## src/rtl/spi_sif0.sv

```systemverilog
// SPI target for the 32-bit register frame (RnW, address, data; MSB first).
// Pins are oversampled in CLK and each decoded frame becomes one local-bus master access.
module spi_sif0 #(
   parameter int unsigned P_ADDR_WIDTH = 15,
   parameter int unsigned P_DATA_WIDTH = 16,
   parameter int unsigned P_TO_WIDTH   = 8
) (
   input  logic                    CLK,
   input  logic                    RST,
   input  logic                    SPI_CSN,
   input  logic                    SPI_SCL,
   input  logic                    SPI_SDI,
   output logic                    SPI_SDO,
   output logic                    SPI_SDO_t,
   output logic                    LB_REQ,
   output logic                    LB_RNW,
   output logic [P_ADDR_WIDTH-1:0] LB_ADR,
   output logic [P_DATA_WIDTH-1:0] LB_WDAT,
   input  logic [P_DATA_WIDTH-1:0] LB_RDAT,
   input  logic                    LB_ACK,
   output logic                    SPI_ERR
);

   localparam int unsigned CW =
      $clog2(((P_ADDR_WIDTH > P_DATA_WIDTH) ? P_ADDR_WIDTH : P_DATA_WIDTH) + 1);
   localparam logic [P_TO_WIDTH-1:0] TO_LAST = {{(P_TO_WIDTH-1){1'b1}}, 1'b0};

   typedef enum logic [2:0] {
      S_IDLE, S_RNW, S_ADDR, S_DATA, S_WREQ, S_WAIT
   } state_t;

   state_t                  state_q, state_d;
   logic [2:0]              csn_sync_q, csn_sync_d;
   logic [2:0]              scl_sync_q, scl_sync_d;
   logic [1:0]              sdi_sync_q, sdi_sync_d;
   logic [CW-1:0]           cnt_q, cnt_d;
   logic                    rnw_q, rnw_d;
   logic [P_ADDR_WIDTH-1:0] adr_q, adr_d;
   logic [P_DATA_WIDTH-1:0] rx_q, rx_d;
   logic [P_DATA_WIDTH-1:0] tx_q, tx_d;
   logic                    sdo_q, sdo_d;
   logic                    sdo_t_q, sdo_t_d;
   logic                    rd_wait_q, rd_wait_d;
   logic                    lb_req_q, lb_req_d;
   logic                    lb_rnw_q, lb_rnw_d;
   logic [P_ADDR_WIDTH-1:0] lb_adr_q, lb_adr_d;
   logic [P_DATA_WIDTH-1:0] lb_wdat_q, lb_wdat_d;
   logic [P_TO_WIDTH-1:0]   to_cnt_q, to_cnt_d;
   logic                    err_q, err_d;
   logic                    issue_rd, issue_wr;
   logic                    csn_fall, csn_rise, scl_rise, scl_fall, sdi;

   assign csn_fall = csn_sync_q[2] & ~csn_sync_q[1];
   assign csn_rise = ~csn_sync_q[2] & csn_sync_q[1];
   assign scl_rise = ~scl_sync_q[2] & scl_sync_q[1];
   assign scl_fall = scl_sync_q[2] & ~scl_sync_q[1];
   assign sdi      = sdi_sync_q[1];

   always_comb begin
      csn_sync_d = {csn_sync_q[1:0], SPI_CSN};
      scl_sync_d = {scl_sync_q[1:0], SPI_SCL};
      sdi_sync_d = {sdi_sync_q[0], SPI_SDI};
      state_d    = state_q;
      cnt_d      = cnt_q;
      rnw_d      = rnw_q;
      adr_d      = adr_q;
      rx_d       = rx_q;
      tx_d       = tx_q;
      sdo_d      = tx_q[P_DATA_WIDTH-1];
      sdo_t_d    = sdo_t_q;
      rd_wait_d  = rd_wait_q;
      lb_req_d   = lb_req_q;
      lb_rnw_d   = lb_rnw_q;
      lb_adr_d   = lb_adr_q;
      lb_wdat_d  = lb_wdat_q;
      to_cnt_d   = to_cnt_q;
      err_d      = 1'b0;
      issue_rd   = 1'b0;
      issue_wr   = 1'b0;

      // CSN released before the last data bit abandons the frame from any shifting state
      if (csn_rise && (state_q inside {S_RNW, S_ADDR, S_DATA})) begin
         state_d   = S_IDLE;
         sdo_t_d   = 1'b1;
         err_d     = 1'b1;
         rd_wait_d = 1'b0;
      end else begin
         case (state_q)
            S_IDLE: if (csn_fall) begin
               if (lb_req_q) begin
                  state_d = S_WAIT;
                  err_d   = 1'b1;
               end else begin
                  state_d = S_RNW;
               end
            end
            S_RNW: if (scl_rise) begin
               rnw_d   = sdi;
               cnt_d   = CW'(P_ADDR_WIDTH - 1);
               state_d = S_ADDR;
            end
            S_ADDR: if (scl_rise) begin
               adr_d = {adr_q[P_ADDR_WIDTH-2:0], sdi};
               if (cnt_q == '0) begin
                  state_d = S_DATA;
                  cnt_d   = CW'(P_DATA_WIDTH);
                  if (rnw_q) begin
                     issue_rd  = 1'b1;
                     tx_d      = '0;
                     sdo_t_d   = 1'b0;
                     rd_wait_d = 1'b1;
                  end
               end else begin
                  cnt_d = cnt_q - CW'(1);
               end
            end
            S_DATA: begin
               if (scl_rise) begin
                  rx_d  = {rx_q[P_DATA_WIDTH-2:0], sdi};
                  cnt_d = cnt_q - CW'(1);
                  // read data still outstanding at the first data rise: frame returns zeros
                  if (rd_wait_q) begin
                     err_d     = 1'b1;
                     rd_wait_d = 1'b0;
                  end
                  if (cnt_q == CW'(1)) begin
                     if (rnw_q) begin
                        state_d = S_WAIT;
                        sdo_t_d = 1'b1;
                     end else begin
                        state_d = S_WREQ;
                     end
                  end
               end else if (scl_fall && rnw_q && (cnt_q < CW'(P_DATA_WIDTH))) begin
                  tx_d = {tx_q[P_DATA_WIDTH-2:0], 1'b0};
               end
            end
            S_WREQ: begin
               issue_wr = 1'b1;
               state_d  = S_WAIT;
            end
            S_WAIT: begin
               sdo_t_d = 1'b1;
               if (csn_sync_q[1]) state_d = S_IDLE;
            end
            default: state_d = S_IDLE;
         endcase
      end

      if (lb_req_q) begin
         if (LB_ACK) begin
            lb_req_d = 1'b0;
            if (rd_wait_q && rd_wait_d) begin
               tx_d      = LB_RDAT;
               rd_wait_d = 1'b0;
            end
         end else if (to_cnt_q == TO_LAST) begin
            lb_req_d  = 1'b0;
            err_d     = 1'b1;
            rd_wait_d = 1'b0;
         end else begin
            to_cnt_d = to_cnt_q + P_TO_WIDTH'(1);
         end
      end

      if (issue_rd || issue_wr) begin
         lb_req_d = 1'b1;
         lb_rnw_d = issue_rd;
         lb_adr_d = adr_d;
         to_cnt_d = '0;
         if (issue_wr) lb_wdat_d = rx_q;
      end
   end

   always_ff @(posedge CLK) begin
      if (RST) begin
         state_q    <= S_IDLE;
         csn_sync_q <= '1;
         scl_sync_q <= '0;
         sdi_sync_q <= '0;
         cnt_q      <= '0;
         rnw_q      <= 1'b0;
         adr_q      <= '0;
         rx_q       <= '0;
         tx_q       <= '0;
         sdo_q      <= 1'b0;
         sdo_t_q    <= 1'b1;
         rd_wait_q  <= 1'b0;
         lb_req_q   <= 1'b0;
         lb_rnw_q   <= 1'b0;
         lb_adr_q   <= '0;
         lb_wdat_q  <= '0;
         to_cnt_q   <= '0;
         err_q      <= 1'b0;
      end else begin
         state_q    <= state_d;
         csn_sync_q <= csn_sync_d;
         scl_sync_q <= scl_sync_d;
         sdi_sync_q <= sdi_sync_d;
         cnt_q      <= cnt_d;
         rnw_q      <= rnw_d;
         adr_q      <= adr_d;
         rx_q       <= rx_d;
         tx_q       <= tx_d;
         sdo_q      <= sdo_d;
         sdo_t_q    <= sdo_t_d;
         rd_wait_q  <= rd_wait_d;
         lb_req_q   <= lb_req_d;
         lb_rnw_q   <= lb_rnw_d;
         lb_adr_q   <= lb_adr_d;
         lb_wdat_q  <= lb_wdat_d;
         to_cnt_q   <= to_cnt_d;
         err_q      <= err_d;
      end
   end

   assign SPI_SDO   = sdo_q;
   assign SPI_SDO_t = sdo_t_q;
   assign LB_REQ    = lb_req_q;
   assign LB_RNW    = lb_rnw_q;
   assign LB_ADR    = lb_adr_q;
   assign LB_WDAT   = lb_wdat_q;
   assign SPI_ERR   = err_q;

endmodule
```

## config.mk

```make
export PLATFORM = asap7
export DESIGN_NAME = spi_sif0
export DESIGN_NICKNAME = d
export VERILOG_FILES = /design/src/rtl/spi_sif0.sv
export SDC_FILE = /design/constraint.sdc
export NUM_CORES = 1
export LEC_CHECK = 0
export CORE_AREA = 1 1 15.4 18.5
export CORNER = BC
export CTS_BUF_LIST = BUFx16f_ASAP7_75t_R
export DETAILED_ROUTE_END_ITERATION = 10
export DIE_AREA = 0 0 16.4 19.5
export DONT_BUFFER_PORTS = 1
export PLACE_DENSITY_LB_ADDON = 0.08
export SYNTH_ARGS = -nofsm -noshare
export SYNTH_HDL_FRONTEND = slang
export SYNTH_SLANG_ARGS = --single-unit
```

## constraint.sdc

```tcl
# times in ps, capacitances in fF
create_clock -name CLK -period 300 [get_ports CLK]
set_input_delay 30 -clock CLK [delete_from_list [all_inputs] [get_ports CLK]]
set_output_delay 30 -clock CLK [all_outputs]
set_load 5 [all_outputs]
```

==> impl_metrics.toml, run 1 <==
[run_status]
outcome = "finished clean"

[floorplanning]
die-area_um2 = 319.8
rows = 64
io_pins = 58
die_h_um = 19.50
die_x_um = 16.40
coreArea_um2 = 248.2
initial_core_util_pct = 29.58

[global_route]
grt_pass1_wl_um = 2354
grt.overflow.total = 0
grt_usage_pct = 5.798
grt_max_degree = 41
grt_pass1_vias = 4642

[drt]
drtIter0Drc = 120
wl_per_cell_um = 2.212
firstDrtPassIters = 4
drc = 0
totalWireLength_um = 1522
viasPerCell = 7.000
wl_m3_um = 738
dr_wl_m4_um = 104
via_count = 4816
wl_m2_um = 632
antenna_left = 0

[timing]
hold_slack_ps = 3.733
tightest_slew_ps = 113.6
hold_viol_final = 0
clock.fmax_ghz = 3.914
fin_crit_ps = 255.5
fin_ws_ps = 44.51
tns_ps = 0
finalCritPeriodShare_pct = 85.16
slew_viol_final = 0
slew_headroom_pct = 64.50
setup_viol = 0
rsz0062_at_grt = "false"
fin_skew_ps = 4.178

[cells_and_area]
area_growth_pct = 8.141
final_nets = 577
layout-drive-gt1-share_pct = 24.46
antennaDiodeCount = 0
nFillCells = 1184
design_area_um2 = 79.40

[critical_path]
critical_path_class = "register to register"
cp.required_ps = 330
cp_max_fo = 16
start_kind = "register"
end_kind = "register"
worstPathArrival_ps = 286
r2r-start = "state_q[0]"
critPathLaunch = "state_q[0]"

[synth]
yosysWarnings = 1
syn_area_um2 = 73.43
synth_nets = 592
yosysSeqAreaShare_pct = 43.29
syn_area_per_cell_um2 = 0.1288
ys_ff_latch = 109
netlist_instances = 570
synth_cell_types = 31

[place]
place_area_um2 = 74.56
io_buffers = 0
dpl.hpwl_um = 1009
dp_slack_ps = 41.49
gp_congestion = 0.5214

[clock_network]
cts_tree = "built"
postCtsSetupBuffers = 0
cts-htree-levels = 3
clkSlewWorstSetupHoldPaths_ps = 11
clock_sinks = 109
cts_made_buffers = 9
cts_root_buf = "BUFx16f"
clock_latency_ps = 41
clk_path_buf_depth = 2

[hold_path]
hp-start = "LB_RDAT[3]"
hold_path.class = "input pin to register"

[power]
p_leak_uw = 0.05303
clkPwrFrac_pct = 50.4
internal_power_uw = 936.9
combinationalPowerShare_pct = 3.2
p_total_uw = 1196
power_switching_uw = 259.2
seq_power_share_pct = 46.5
ir_worst_vdd_mv = 4.275
p_sw_share_pct = 21.67
power_density_nw_per_um2 = 15060

[job]
drv_cap = 0
[power by group through the flow]
stage                     sequential (uW)  clock, uW  combinational (uW)
after global placement                573          0                33.5
final                                 556        602                37.8
after global routing                  555        627                39.9
after detailed placement              573          0                33.5
after floorplan                       571          0                36.0
after CTS                             556        612                38.2
[logic make-up after synthesis]
logic type / synth area share (%)
simple gates: 22.68
xor+xnor: 0.6553
flops: 43.29
buf+inv: 9.849
compound gates: 23.53
[worst paths after layout]
| check | to | slack (ps) | cells past startpoint |
|---|---|---|---|
| worst min register to register | csn_sync_q[1] | 29 | 1 |
| worst min-delay path | tx_q[3] | 4 | 2 |
| worst max register to register | LB_REQ | 45 | 5 |
| worst max-delay path | LB_REQ | 45 | 5 |
[registers in the layout (all words and copies together), names as in the netlist]
signal and count:
LB_WDAT 16, rx_q 16, tx_q 16, LB_ADR 15, adr_q 15, to_cnt_q 8
cnt_q 5, csn_sync_q 3, scl_sync_q 3, state_q 3, sdi_sync_q 2, LB_REQ 1
LB_RNW 1, SPI_ERR 1, SPI_SDO 1, SPI_SDO_t 1, rd_wait_q 1, rnw_q 1
[layer usage]
metal	up-vias	track usage (%)	share of wire [%]
M1	1953	-	-
M2	2642	12.72	42
M3	181	11.72	48
M4	40	2.089	6.8
M5	0	1.704	3.0
M6	0	0	0
M7	-	0	0
[cells in the final DEF, fill, tap and decap left out, types with 2 or more instances in the layout]
cell type and count:
INVx1 82, OA211x2 39, INVx2 3, AND4x1 37
OR2x2 5, AND5x1 3, OR3x1 21, NAND2x1 51
BUFx2 6, AO32x1 14, NAND3x1 3, NOR2x1 12
OR5x1 5, BUFx3 9, AO21x1 42, BUFx16f 12
XNOR2x2 2, OR4x1 6, AOI211x1 15, DFFHQNx1 109
AND2x2 12, OA21x2 41, AND3x1 20
[cell usage after synthesis, drive strengths merged]
cell type  instances  share of area, %
AOI211            15               3.6
AO21              42               5.0
AO221              1              0.20
AO32              14               2.2
OA21              41               5.7
OR4                7              0.99
AND4              37               5.1
DFFHQN           109                43
AND2              13               1.6
OA211             39               6.2
XOR2               1              0.22
XNOR2              2              0.44
NOR2              12               1.4
AO211              1              0.32
AOI21              1              0.16
OR5                5              0.79
NAND3              3              0.66
OR3               21               2.5
BUF               42               4.8
OAI21              1              0.16
AND3              20               2.4
OR2                5              0.60
INV               84               5.0
AND5               3              0.48
NAND2             51               6.1
[timing repair]
| action | in CTS | in global routing |
|---|---|---|
| hold endpoints to repair | 35 | 0 |
| hold buffers | 6 | 0 |
| gates resized for setup | 0 | 0 |
[critical path: stages (launching register included)]
cell and delay (ps):
DFFHQNx1 68, INVx1 35, OR3x1 28, OR4x1 36, NAND2x1 46, OA21x2 30
[metrics by stage]
step                util (%)  cells
floorplan                  -    570
finish                 31.99    688
detailed placement     30.04    666
CTS                    31.99    688
global route           31.99    688
global placement       30.04    666
[layout make-up]
cell class	count	area, um^2	area share [%]
Clock buffer	12	3.849	4.848
Clock inverter	4	0.5540	0.6978
Inverter	84	3.703	4.664
Multi-Input combinational cell	335	34.41	43.33
Sequential cell	109	31.78	40.03
Tap cell	128	3.732	4.701
Timing Repair Buffer	16	1.371	1.726
(Power assumes the default switching activity.)
==> inputs of run 2 (changes only) <==
GPL_TIMING_DRIVEN = 0   (was not set)
PLACE_DENSITY = 0.42   (was not set)
PLACE_DENSITY_LB_ADDON = not set   (was 0.08)
==> impl_metrics.toml, run 2 (synthesized netlist as in run 1, its figures left out) <==
[drt]
dr_wl_m4_um = 103
viasPerCell = 6.971
via_count = 5005
drtIter0Drc = 155
firstDrtPassIters = 4
wl_m2_um = 648
totalWireLength_um = 1596
wl_per_cell_um = 2.223
drc = 0
antenna_left = 0
wl_m3_um = 787

[timing]
setup_viol = 0
slew_headroom_pct = 81.07
fin_crit_ps = 234.7
tightest_slew_ps = 60.59
clock.fmax_ghz = 4.261
fin_skew_ps = 4.503
hold_slack_ps = 3.281
tns_ps = 0
slew_viol_final = 0
rsz0062_at_grt = "false"
finalCritPeriodShare_pct = 78.24
hold_viol_final = 0

[critical_path]
start_kind = "register"
critPathLaunch = "state_q[0]"
worst-r2r-cell-count = 7
rr_endpoint = "tx_q[14]"
worstPathArrival_ps = 264
r2r-start = "state_q[0]"
cp-endpoint = "tx_q[14]"
cp_max_fo = 10
critical_path_class = "register to register"
end_kind = "register"
cp.required_ps = 330
r2r_slack_ps = 65

[cells_and_area]
layout-drive-gt1-share_pct = 28.14
final_common_cell = "DFFHQNx1"
area_growth_pct = 11.02
antennaDiodeCount = 0
nFillCells = 1193
most-common-layout-cells = "DFFHQNx1 (109), INVx1 (83), NAND2x1 (51)"
layout.cells.non_filler = 718
multi_input_area_um2 = 34.41
final_nets = 607
regArea_um2 = 31.78

[place]
gp_congestion = 0.5646
dp.cells = 698
io_buffers = 0
dpl.hpwl_um = 1179

[floorplanning]
initial_core_util_pct = 29.58
io_pins = 58
die_x_um = 16.40
rows = 64
die_h_um = 19.50
die-area_um2 = 319.8
coreArea_um2 = 248.2

[clock_network]
cts-htree-levels = 3
cts_root_buf = "BUFx16f"
postCtsSetupBuffers = 0
cts_tree = "built"
cts_made_buffers = 9
clock_latency_ps = 40
clk_path_buf_depth = 2
clkSlewWorstSetupHoldPaths_ps = 14
clock_sinks = 109

[hold_path]
hold_path.class = "input pin to register"
min_path_cells = 2

[power]
p_leak_uw = 0.05584
ir_worst_vdd_mv = 4.994
power_density_nw_per_um2 = 14540

[global_route]
grt.overflow.total = 0
grt_pass1_vias = 4817
grt_max_degree = 20
grt_pass1_wl_um = 2461
grt_usage_pct = 6.142

[job]
drv_cap = 0

[run_status]
outcome = "finished clean"
-- run 2: cell count changes in the layout (fill, tap and decap cells not counted), moves of 2 or more --
cell    delta
INVx2      -2
BUFx4f     +2
BUFx2     +27
BUFx6f     +3
BUFx3      -2
-- run 2: worst min path at each step --
stage / start / endpoint / slack (ps)
after global routing: SPI_SDI / sdi_sync_q[0] / 1
final: SPI_SDI / sdi_sync_q[0] / 3
after floorplan: csn_sync_q[0] / csn_sync_q[1] / 30
after global placement: csn_sync_q[0] / csn_sync_q[1] / 31
after detailed placement: csn_sync_q[0] / csn_sync_q[1] / 31
after CTS: SPI_SDI / sdi_sync_q[0] / 0.04
-- run 2: power breakdown --
group,internal (uW),switching (uW)
clock,346,242
combinational,17.0,25.7
sequential,551,2.63
total,915,270
-- run 2: area by class of cell --
| cell class | count | share of cell area, % |
|---|---|---|
| Timing Repair Buffer | 4 | 0.3577 |
| Sequential cell | 109 | 38.99 |
| Multi-Input combinational cell | 335 | 42.21 |
| Clock inverter | 5 | 0.6618 |
| Clock buffer | 11 | 4.328 |
| Inverter | 84 | 4.525 |
| Tap cell | 128 | 4.579 |
| Buffer | 42 | 4.346 |
-- run 2: critical path, stage by stage (launching register included) --
cell,delay [ps]
DFFHQNx1,45
BUFx6f,21
AND2x4,19
OR4x2,42
NAND3x1,31
BUFx3,28
OA21x2,19
OA21x2,16
-- run 2: metrics by stage --
step	power (uW)	setup slack, ps	cell area (um^2)	util, %
after global routing	1211	57.84	81.52	32.84
after global placement	613.2	63.20	77.16	31.09
after detailed placement	613.2	64.97	77.16	31.09
after CTS	1195	66.75	81.44	32.81
after floorplan	606.8	83.83	73.42	-
final	1185	65.29	81.52	32.84
-- run 2: routing by layer --
metal | up-vias | GRT usage (%) | share of wire, %
M1 | 2013 | - | -
M2 | 2725 | 13.40 | 41
M3 | 216 | 12.39 | 49
M4 | 51 | 1.877 | 6.5
M5 | 0 | 2.231 | 3.5
M6 | 0 | 0 | 0
M7 | - | 0 | 0
-- run 2: what timing repair did --
| item | in CTS | in global routing |
|---|---|---|
| hold buffers | 3 | 1 |
| hold endpoints to repair | 3 | 1 |
| gates resized for setup | 0 | 0 |
==> inputs of run 3 (changes only) <==
PLACE_DENSITY = 0.43   (was 0.42)
clock period = 212 ps   (was 300 ps; I/O delays follow)
==> impl_metrics.toml, run 3 (synthesized netlist as in run 1, its figures left out) <==
[power]
p_total_uw = 1612
power_switching_uw = 385.3
p_sw_share_pct = 23.90
combinationalPowerShare_pct = 4.6
power_density_nw_per_um2 = 18800
p_leak_uw = 0.06091
internal_power_uw = 1227
seq_power_share_pct = 48.7
ir_worst_vdd_mv = 6.460
clkPwrFrac_pct = 46.7

[clock_network]
clk_path_buf_depth = 2
clock_sinks = 109
clkSlewWorstSetupHoldPaths_ps = 11
cts_root_buf = "BUFx16f"
clock_latency_ps = 40
cts-htree-levels = 3
cts_made_buffers = 9
cts_tree = "built"

[global_route]
grt_usage_pct = 6.224
grt.overflow.total = 0
grt_pass1_wl_um = 2540
grt_max_degree = 20
grt_pass1_vias = 5064

[run_status]
outcome = "finished with violations"
violations = "negative setup slack"

[cells_and_area]
final_nets = 644
area_growth_pct = 16.76
final_common_cell = "DFFHQNx1"
antennaDiodeCount = 0
final_util_pct = 34.54
most-common-layout-cells = "DFFHQNx1 (108), INVx1 (80), BUFx2 (49), NAND2x1 (49), AO21x1 (42)"
layout-drive-gt1-share_pct = 34.77

[floorplanning]
io_pins = 58
coreArea_um2 = 248.2
initial_core_util_pct = 29.58
rows = 64
die_h_um = 19.50
die_x_um = 16.40
die-area_um2 = 319.8

[drt]
wl_per_cell_um = 2.130
antenna_left = 0
viasPerCell = 6.743
totalWireLength_um = 1608
drtIter0Drc = 122
firstDrtPassIters = 4
drc = 0
via_count = 5091

[critical_path]
critPathLaunch = "state_q[0]"
r2r-start = "state_q[0]"
cp.required_ps = 247
worstPathArrival_ps = 247
critical_path_class = "register to register"
r2r_slack_ps = -0.6
cp_max_fo = 5
start_kind = "register"
rr_endpoint = "tx_q[7]"
end_kind = "register"
cp-endpoint = "tx_q[7]"
worst-r2r-cell-count = 7

[timing]
tns_ps = -1.540
slew_headroom_pct = 83.22
finalCritPeriodShare_pct = 100.3
clock.fmax_ghz = 4.703
hold_slack_ps = 4.606
fin_skew_ps = 4.790
slew_viol_final = 0
fin_ws_ps = -0.6425
fin_crit_ps = 212.6
rsz0062_at_grt = "true"
tightest_slew_ps = 53.71
setup_viol = 3
hold_viol_final = 0

[place]
gp_congestion = 0.5382
dp_slack_ps = -20.72
io_buffers = 0
dpl.hpwl_um = 1137

[hold_path]
hold_path.class = "input pin to register"

[job]
drv_cap = 0
[run 3: changes by cell type in the layout (fill, tap and decap cells not counted), sizes merged]
cell     previous run  this run
NAND3               3         4
CKINVDC             0         1
INV                89        90
BUF                57        91
[run 3: power by group through the flow]
stage	registers (uW)	logic [uW]	clock network (uW)
after CTS	785	74.5	764
after global routing	784	78.8	787
after global placement	808	59.1	0
final	785	74.8	752
after floorplan	808	50.9	0
after detailed placement	808	59.4	0
[run 3: routing by layer]
metal  up-vias  wire, um  part of all wire [%]  GRT usage, %
M1        2088         -                     -             -
M2        2803       685                    43         14.04
M3         149       793                    49         12.63
M4          51        81                   5.0         1.853
M5           0        47                   2.9         1.704
M6           0         0                     0             0
M7           -         0                     0             0
[run 3: timing repair]
item,CTS,global route
hold buffers,24,0
setup endpoints to repair,43,54
pin swaps,4,8
resized for setup,25,16
endpoints found under the hold margin,24,0
setup buffers,12,1
gates cloned,4,1
[run 3: worst min-delay path by stage]
stage / start / end / slack, ps / depth (start not counted)
4_1_cts: SPI_SDI / sdi_sync_q[0] / 1 / 3
3_5_place_dp: SPI_SCL / scl_sync_q[0] / 24 / 1
3_3_place_gp: SPI_SCL / scl_sync_q[0] / 24 / 1
6_report: SPI_SDI / sdi_sync_q[0] / 5 / 3
5_1_grt: SPI_SCL / scl_sync_q[0] / 3 / 3
2_1_floorplan: SPI_SCL / scl_sync_q[0] / 23 / 1
[run 3: stage by stage]
stage,instances,cell area [um^2]
floorplan,570,73.64
global placement,698,77.38
detailed placement,698,77.38
CTS,753,85.12
global route,755,85.73
finish,755,85.73
[run 3: critical path: stages (launching register included)]
cell	delay (ps)
DFFHQNx1	45
BUFx6f	18
AND2x4	13
OR4x2	34
OA211x2	37
BUFx6f	17
AO32x1	23
OA21x2	17
[run 3: layout make-up]
class | instances | area (um^2)
Buffer | 41 | 3.907
Clock buffer | 9 | 2.887
Clock inverter | 7 | 0.8894
Fill cell | 1169 | 162.5
Inverter | 84 | 3.732
Multi-Input combinational cell | 336 | 35.15
Sequential cell | 109 | 31.80
Tap cell | 128 | 3.732
Timing Repair Buffer | 41 | 3.630
